### src/rtl/tm_inference_sequencer_if.sv
// Stream-side bundle of the inference sequencer: input beat handshake and result output stream.
// slave is the sequencer's view; master is the view of the host driving beats and taking results.
interface tm_inference_sequencer_if #(
  parameter int unsigned DATA_W = 64
);
  logic              s_axis_tvalid;
  logic              s_axis_tready;
  logic              s_axis_tlast;
  logic              m_axis_tvalid;
  logic              m_axis_tready;
  logic [DATA_W-1:0] m_axis_tdata;
  logic [DATA_W/8-1:0] m_axis_tkeep;
  logic              m_axis_tlast;

  modport slave (
    input  s_axis_tvalid, s_axis_tlast, m_axis_tready,
    output s_axis_tready, m_axis_tvalid, m_axis_tdata, m_axis_tkeep, m_axis_tlast
  );

  modport master (
    output s_axis_tvalid, s_axis_tlast, m_axis_tready,
    input  s_axis_tready, m_axis_tvalid, m_axis_tdata, m_axis_tkeep, m_axis_tlast
  );
endinterface

### src/rtl/tm_inference_sequencer.sv
// Control-path sequencer for the Tsetlin inference pipeline: frames input beats into datapoints,
// meters datapoints with credits, and returns datapath results in order on the output stream.
module tm_inference_sequencer #(
  parameter int unsigned PACKETS                = 13,
  parameter int unsigned RES_DEPTH              = 4,
  parameter int unsigned C_M00_AXIS_TDATA_WIDTH = 64
) (
  input  logic                              clk,
  input  logic                              rst,
  tm_inference_sequencer_if.slave           axis,
  output logic                              dp_load,
  output logic [$clog2(PACKETS)-1:0]        dp_packet_idx,
  output logic                              dp_end,
  output logic                              dp_abort,
  input  logic                              dp_result_valid,
  input  logic [C_M00_AXIS_TDATA_WIDTH-1:0] dp_result,
  output logic [$clog2(RES_DEPTH+1)-1:0]    inflight,
  output logic                              err_short_frame,
  output logic                              err_unexpected
);

  localparam int unsigned IW = $clog2(PACKETS);
  localparam int unsigned CW = $clog2(RES_DEPTH + 1);
  localparam int unsigned PW = $clog2(RES_DEPTH);
  localparam int unsigned DW = C_M00_AXIS_TDATA_WIDTH;
  localparam int unsigned KW = DW / 8;

  typedef enum logic {
    IDLE = 1'b0,
    LOAD = 1'b1
  } state_e;

  typedef struct packed {
    logic          last;
    logic [DW-1:0] data;
  } res_t;

  state_e          state_q, state_d;
  logic [IW-1:0]   idx_q, idx_d;
  logic [CW-1:0]   credits_q, credits_d;
  logic [CW-1:0]   inflight_q, inflight_d;
  logic [CW-1:0]   res_cnt_q, res_cnt_d;
  logic [PW-1:0]   tag_wr_q, tag_wr_d;
  logic [PW-1:0]   tag_rd_q, tag_rd_d;
  logic [PW-1:0]   res_wr_q, res_wr_d;
  logic [PW-1:0]   res_rd_q, res_rd_d;
  logic [RES_DEPTH-1:0] tag_mem_q, tag_mem_d;
  res_t            res_mem_q [RES_DEPTH];
  res_t            res_mem_d [RES_DEPTH];
  logic            err_short_q, err_short_d;
  logic            err_unexp_q, err_unexp_d;

  logic            s_ready_c;
  logic            load_c;
  logic            last_pkt_c;
  logic            launch_c;
  logic            abort_c;
  logic            take_c;
  logic            res_acc_c;
  logic            m_valid_c;
  logic            pop_c;
  res_t            head_c;

  // Handshake decode from registered state; ready is held low while reset is asserted.
  always_comb begin
    s_ready_c  = !rst && ((state_q == LOAD) || (credits_q != '0));
    load_c     = axis.s_axis_tvalid && s_ready_c;
    last_pkt_c = (idx_q == IW'(PACKETS - 1));
    launch_c   = load_c && last_pkt_c;
    abort_c    = load_c && axis.s_axis_tlast && !last_pkt_c;
    take_c     = load_c && (state_q == IDLE);
    res_acc_c  = dp_result_valid && (inflight_q != '0);
    m_valid_c  = !rst && (res_cnt_q != '0);
    pop_c      = m_valid_c && axis.m_axis_tready;
    head_c     = res_mem_q[res_rd_q];
  end

  always_comb begin
    state_d     = state_q;
    idx_d       = idx_q;
    tag_wr_d    = tag_wr_q;
    tag_rd_d    = tag_rd_q;
    res_wr_d    = res_wr_q;
    res_rd_d    = res_rd_q;
    tag_mem_d   = tag_mem_q;
    res_mem_d   = res_mem_q;

    if (load_c) begin
      if (launch_c || abort_c) begin
        state_d = IDLE;
        idx_d   = '0;
      end else begin
        state_d = LOAD;
        idx_d   = idx_q + IW'(1);
      end
    end

    // An abort in IDLE cancels its own credit take; an abort in LOAD hands the held credit back.
    credits_d  = credits_q + CW'(pop_c) + CW'(abort_c) - CW'(take_c);
    inflight_d = inflight_q + CW'(launch_c) - CW'(res_acc_c);
    res_cnt_d  = res_cnt_q + CW'(res_acc_c) - CW'(pop_c);

    if (launch_c) begin
      tag_mem_d[tag_wr_q] = axis.s_axis_tlast;
      tag_wr_d            = tag_wr_q + PW'(1);
    end

    if (res_acc_c) begin
      res_mem_d[res_wr_q].last = tag_mem_q[tag_rd_q];
      res_mem_d[res_wr_q].data = dp_result;
      tag_rd_d                 = tag_rd_q + PW'(1);
      res_wr_d                 = res_wr_q + PW'(1);
    end

    if (pop_c) begin
      res_rd_d = res_rd_q + PW'(1);
    end

    err_short_d = err_short_q | abort_c;
    err_unexp_d = err_unexp_q | (dp_result_valid && (inflight_q == '0));
  end

  always_ff @(posedge clk) begin
    if (rst) begin
      state_q     <= IDLE;
      idx_q       <= '0;
      credits_q   <= CW'(RES_DEPTH);
      inflight_q  <= '0;
      res_cnt_q   <= '0;
      tag_wr_q    <= '0;
      tag_rd_q    <= '0;
      res_wr_q    <= '0;
      res_rd_q    <= '0;
      tag_mem_q   <= '0;
      err_short_q <= 1'b0;
      err_unexp_q <= 1'b0;
    end else begin
      state_q     <= state_d;
      idx_q       <= idx_d;
      credits_q   <= credits_d;
      inflight_q  <= inflight_d;
      res_cnt_q   <= res_cnt_d;
      tag_wr_q    <= tag_wr_d;
      tag_rd_q    <= tag_rd_d;
      res_wr_q    <= res_wr_d;
      res_rd_q    <= res_rd_d;
      tag_mem_q   <= tag_mem_d;
      err_short_q <= err_short_d;
      err_unexp_q <= err_unexp_d;
    end
  end

  // Result storage needs no reset: occupancy is tracked by res_cnt_q and outputs are gated by it.
  always_ff @(posedge clk) begin
    res_mem_q <= res_mem_d;
  end

  assign axis.s_axis_tready = s_ready_c;
  assign axis.m_axis_tvalid = m_valid_c;
  assign axis.m_axis_tdata  = m_valid_c ? head_c.data : '0;
  assign axis.m_axis_tkeep  = {KW{m_valid_c}};
  assign axis.m_axis_tlast  = m_valid_c & head_c.last;

  assign dp_load         = load_c;
  assign dp_packet_idx   = idx_q;
  assign dp_end          = launch_c;
  assign dp_abort        = abort_c;
  assign inflight        = inflight_q;
  assign err_short_frame = err_short_q;
  assign err_unexpected  = err_unexp_q;

endmodule

### src/flat_wrapper.sv
// flat-port wrapper written by rule: the top's interface ports become plain ports
module tm_inference_sequencer_flat 
#(
  parameter int unsigned PACKETS                = 13,
  parameter int unsigned RES_DEPTH              = 4,
  parameter int unsigned C_M00_AXIS_TDATA_WIDTH = 64
)
  (clk, rst, dp_load, dp_packet_idx, dp_end, dp_abort, dp_result_valid, dp_result, inflight, err_short_frame, err_unexpected, axis_s_axis_tvalid, axis_s_axis_tlast, axis_m_axis_tready, axis_s_axis_tready, axis_m_axis_tvalid, axis_m_axis_tdata, axis_m_axis_tkeep, axis_m_axis_tlast);
  tm_inference_sequencer_if #(.DATA_W((64))) axis_i ();
  input  logic clk;
  input  logic rst;
  output logic dp_load;
  output logic [$clog2(PACKETS)-1:0] dp_packet_idx;
  output logic dp_end;
  output logic dp_abort;
  input  logic dp_result_valid;
  input  logic [C_M00_AXIS_TDATA_WIDTH-1:0] dp_result;
  output logic [$clog2(RES_DEPTH+1)-1:0] inflight;
  output logic err_short_frame;
  output logic err_unexpected;
  input wire logic [$bits(axis_i.s_axis_tvalid)-1:0] axis_s_axis_tvalid;
  input wire logic [$bits(axis_i.s_axis_tlast)-1:0] axis_s_axis_tlast;
  input wire logic [$bits(axis_i.m_axis_tready)-1:0] axis_m_axis_tready;
  output wire logic [$bits(axis_i.s_axis_tready)-1:0] axis_s_axis_tready;
  output wire logic [$bits(axis_i.m_axis_tvalid)-1:0] axis_m_axis_tvalid;
  output wire logic [$bits(axis_i.m_axis_tdata)-1:0] axis_m_axis_tdata;
  output wire logic [$bits(axis_i.m_axis_tkeep)-1:0] axis_m_axis_tkeep;
  output wire logic [$bits(axis_i.m_axis_tlast)-1:0] axis_m_axis_tlast;
  assign axis_i.s_axis_tvalid = axis_s_axis_tvalid;
  assign axis_i.s_axis_tlast = axis_s_axis_tlast;
  assign axis_i.m_axis_tready = axis_m_axis_tready;
  assign axis_s_axis_tready = axis_i.s_axis_tready;
  assign axis_m_axis_tvalid = axis_i.m_axis_tvalid;
  assign axis_m_axis_tdata = axis_i.m_axis_tdata;
  assign axis_m_axis_tkeep = axis_i.m_axis_tkeep;
  assign axis_m_axis_tlast = axis_i.m_axis_tlast;
  tm_inference_sequencer #(.PACKETS(PACKETS), .RES_DEPTH(RES_DEPTH), .C_M00_AXIS_TDATA_WIDTH(C_M00_AXIS_TDATA_WIDTH)) u_core (.clk(clk), .rst(rst), .axis(axis_i), .dp_load(dp_load), .dp_packet_idx(dp_packet_idx), .dp_end(dp_end), .dp_abort(dp_abort), .dp_result_valid(dp_result_valid), .dp_result(dp_result), .inflight(inflight), .err_short_frame(err_short_frame), .err_unexpected(err_unexpected));
endmodule
### config.mk
export PLATFORM = ihp-sg13g2
export DESIGN_NAME = tm_inference_sequencer_flat
export DESIGN_NICKNAME = d
export VERILOG_FILES = /design/src/rtl/tm_inference_sequencer_if.sv /design/src/rtl/tm_inference_sequencer.sv /design/src/flat_wrapper.sv
export SDC_FILE = /design/constraint.sdc
export NUM_CORES = 1
export LEC_CHECK = 0
export ABC_CLOCK_PERIOD_IN_PS = 1900
export BUFFER_PORTS_ARGS = -buffer_cell sg13g2_buf_2
export CAP_MARGIN = 20
export CELL_PAD_IN_SITES_DETAIL_PLACEMENT = 1
export CELL_PAD_IN_SITES_GLOBAL_PLACEMENT = 2
export CORE_UTILIZATION = 40
export CTS_BUF_LIST = sg13g2_buf_8
export DETAILED_ROUTE_END_ITERATION = 16
export PLACE_DENSITY = 0.72
export SYNTH_ARGS = -nofsm -noshare
export SYNTH_HDL_FRONTEND = slang
export SYNTH_SLANG_ARGS = --single-unit
### constraint.sdc
create_clock -name clk -period 1.9 [get_ports clk]
set_input_delay 0.475 -clock clk [delete_from_list [all_inputs] [get_ports clk]]
set_output_delay 0.475 -clock clk [all_outputs]
set_load 0.02 [all_outputs]
==> metrics <==
I/O pin cnt=157; CTS H-tree lvls=3; initial core utilization=40.6%; post-layout min period=1.79 ns; clock-pin slew on the worst setup and hold paths=0.03 ns; GR Overflow Total=0; Post-Place Cells=1367; initial antenna violation count=0; Worst EP required=1.42 ns; vias per cell=~5.5; Final Hold Fails=0; share of cells above drive strength 1=between 15 and 20%; ordered list of cells on the worst path=buf_2 > buf_2 > mux4_1 > and2_1 > buf_2; worst reg2reg setup slack=0.37 ns; Hold Crit Class=flip-flop to flip-flop; TritonCTS clock tree=built; Hold Crit Start=u_core.err_unexpected; critical path peak fanout=6; synthesized instance count=899; first-pass GRT wire length=66400 um; WHS Endpoint=u_core.err_unexpected; Post-DRT Antenna Nets=0; Reg2Reg Launch Point=u_core.inflight[1]; Final GP Congestion=0.506; period utilization=94.1%; post-synth cell types=29; RR Endpoint=u_core.res_mem_q[211]; Worst Setup End Kind=output port; hold path cells=2; Hold WS=around 0.3 ns; largest net degree at the start of global routing=9; dpl hpwl=32800 um; Synth Warn #=1; Num CTS Buffers=45; actual slew at the worst max-slew pin=just over 0.3 ns; Fill cells=3653; power per cell area=552 nW/um^2; Buf/Inv on CP=3; Layout Cells excl Fill=1416; postcts setup bufs=0; most frequent cell after synthesis=dfrbpq_1; total leakage power=1960 nW; Die ar.=78400 um^2; Die Height=280 um; CORE AREA=roughly 59000 um^2; clock latency at the later pin of the worst-skew pair=a little under 0.3 ns; layout overhead on the synthesized area=20.4%; slowest stage cell on the critical path=mux4_1; DR iter-0 viols=186; die span in x=280 um; Rows=64; unrepaired setup endpoints after global routing=false; part of the Yosys area used for sequential elements=58.7%; CP peak stage delay=0.32 ns; Worst Reg-to-Reg Cells=6; Initial DRT Pass Iterations=4; Routed WL=~43000 um; Final WS setup=~0.11 ns; # diodes=0; pre-CTS WS=about 0.075 ns; Primary FF master, synth=dfrbpq_1; Setup violations, final=0; clock buffer depth=3; skew final=0.0121 ns; Worst EP arrival=roughly 1.3 ns; global-route usage over all layers=between 7 and 8%; Clock Sinks=288; max cap viols=0; critical path type=flip-flop to output port; max-fanout violation count=0; Final Slew Violations=0; Tapcells=0; Vias=7757; Commonest cells post-synth=dfrbpq_1 (288), mux2_1 (263), and2_1 (69), mux4_1 (66), buf_1 (44); syn avg cell area=26.7 um^2; drc violations=0; cts hold-fix bufs=0; VDD IR max=4.22 mV; Nets=1484; Post-CTS Resized=4; vias in the first global route=9062; top area cells in the synthesized netlist=dfrbpq_1 (59%), mux2_1 (20%), mux4_1 (10%); Fmax=0.559 GHz; FF+latch count, synth=288; CP dominant cell by count=buf_2; Top Family by Delay on Critical Path=buffers and inverters; synthesized area=24000 um^2; setup_tns=0 ns; startpoint types=flip-flop; I/O Buffers=156; root buffer selected by CTS=buf_8; outcome=complete, no violations; relative slew slack=between 80% and 90%; top cell type's share of synthesized area=58.7%; cell taking the most area after synthesis=dfrbpq_1; routed length per instance=30.5 um
state kept, by name, indices dropped and copies added (netlist names):
name	flops
u_core.tag_wr_q	2
u_core.err_short_frame	1
u_core.inflight	3
u_core.tag_rd_q	2
u_core.res_mem_q	260
u_core.credits_q	3
u_core.res_rd_q	2
u_core.res_wr_q	2
u_core.res_cnt_q	3
u_core.state_q	1
u_core.dp_packet_idx	4
u_core.tag_mem_q	4
u_core.err_unexpected	1
final cells by class:
class	instances	area [um^2]	area share [%]
inverters	6	45.4	0.157
multi-input cells	526	9170	31.7
clock buffers	49	1160	3.99
repair buffers	259	2360	8.16
tie cells	288	2090	7.22
flip-flops and latches	288	14100	48.8
report_power, final:
group | switching, W | total (W) | internal (W)
clock | 0.00152 | 0.00343 | 0.00190
sequential | 0.000373 | 0.0101 | 0.00975
combinational | 0.000904 | 0.00241 | 0.00151
total | 0.00280 | 0.0160 | 0.0132
worst min-delay path, delay by kind of cell (launching register included):
family           cells  cell delay [ns]
DFF                  1             0.18
and+or+nand+nor      2             0.09
metrics by stage:
stage          power (W)  utilization (%)  area, um^2
6_report          0.0160             48.9       28900
3_5_place_dp      0.0127             46.8       27700
4_1_cts           0.0161             48.8       28900
2_1_floorplan     0.0119                -       26100
3_3_place_gp      0.0126             46.8       27700
5_1_grt           0.0166             48.9       28900
routing by layer:
layer | vias to the layer above | wire, um | global-route usage, %
Metal2 | 3477 | 23300 | 17.4
Metal4 | 0 | 61 | 0
Metal5 | - | 0 | 0
Metal1 | 4269 | - | -
Metal3 | 11 | 19800 | 12.2
cell usage in the layout, fill, tap and decap left out, types with 2 or more instances in the layout:
cell,Yosys,final
nand3_1,6,6
nor4_1,4,4
dfrbpq_1,288,286
dfrbpq_2,0,2
buf_4,0,14
or2_1,2,2
buf_2,29,182
nor3_1,5,5
nor2b_1,10,9
buf_8,5,52
nand2_1,12,12
nand2b_1,11,11
nand3b_1,5,5
or3_1,3,3
a22oi_1,3,3
inv_1,5,5
and2_1,69,69
a21oi_1,12,12
mux2_1,263,263
o21ai_1,9,9
a21o_1,2,2
xor2_1,4,4
tiehi,1,288
xnor2_1,12,12
mux4_1,66,66
nor2_1,25,25
buf_1,44,60
worst max path at each step:
stage / depth (start not counted) / endpoint / from
after floorplan: 5 / axis_m_axis_tdata[35] / u_core.res_rd_q[0]
after global placement: 6 / axis_m_axis_tdata[30] / rst
after detailed placement: 6 / axis_m_axis_tdata[30] / rst
after CTS: 5 / axis_m_axis_tdata[8] / u_core.res_rd_q[1]
after global routing: 5 / axis_m_axis_tlast / u_core.res_rd_q[0]
final: 5 / axis_m_axis_tdata[55] / u_core.res_rd_q[0]
cells by family after synthesis:
logic type             count (synthesis)  share of synthesized area (%)
other                                  1                         0.0302
AO/OA/AOI/OAI                         26                           1.03
buffers and inverters                 84                           3.10
multiplexers                         329                           30.3
XOR/XNOR                              16                          0.967
flip-flops                           288                           58.7
AND/OR/NAND/NOR                      155                           5.81
Note: power is estimated with default switching activity, not from simulation.
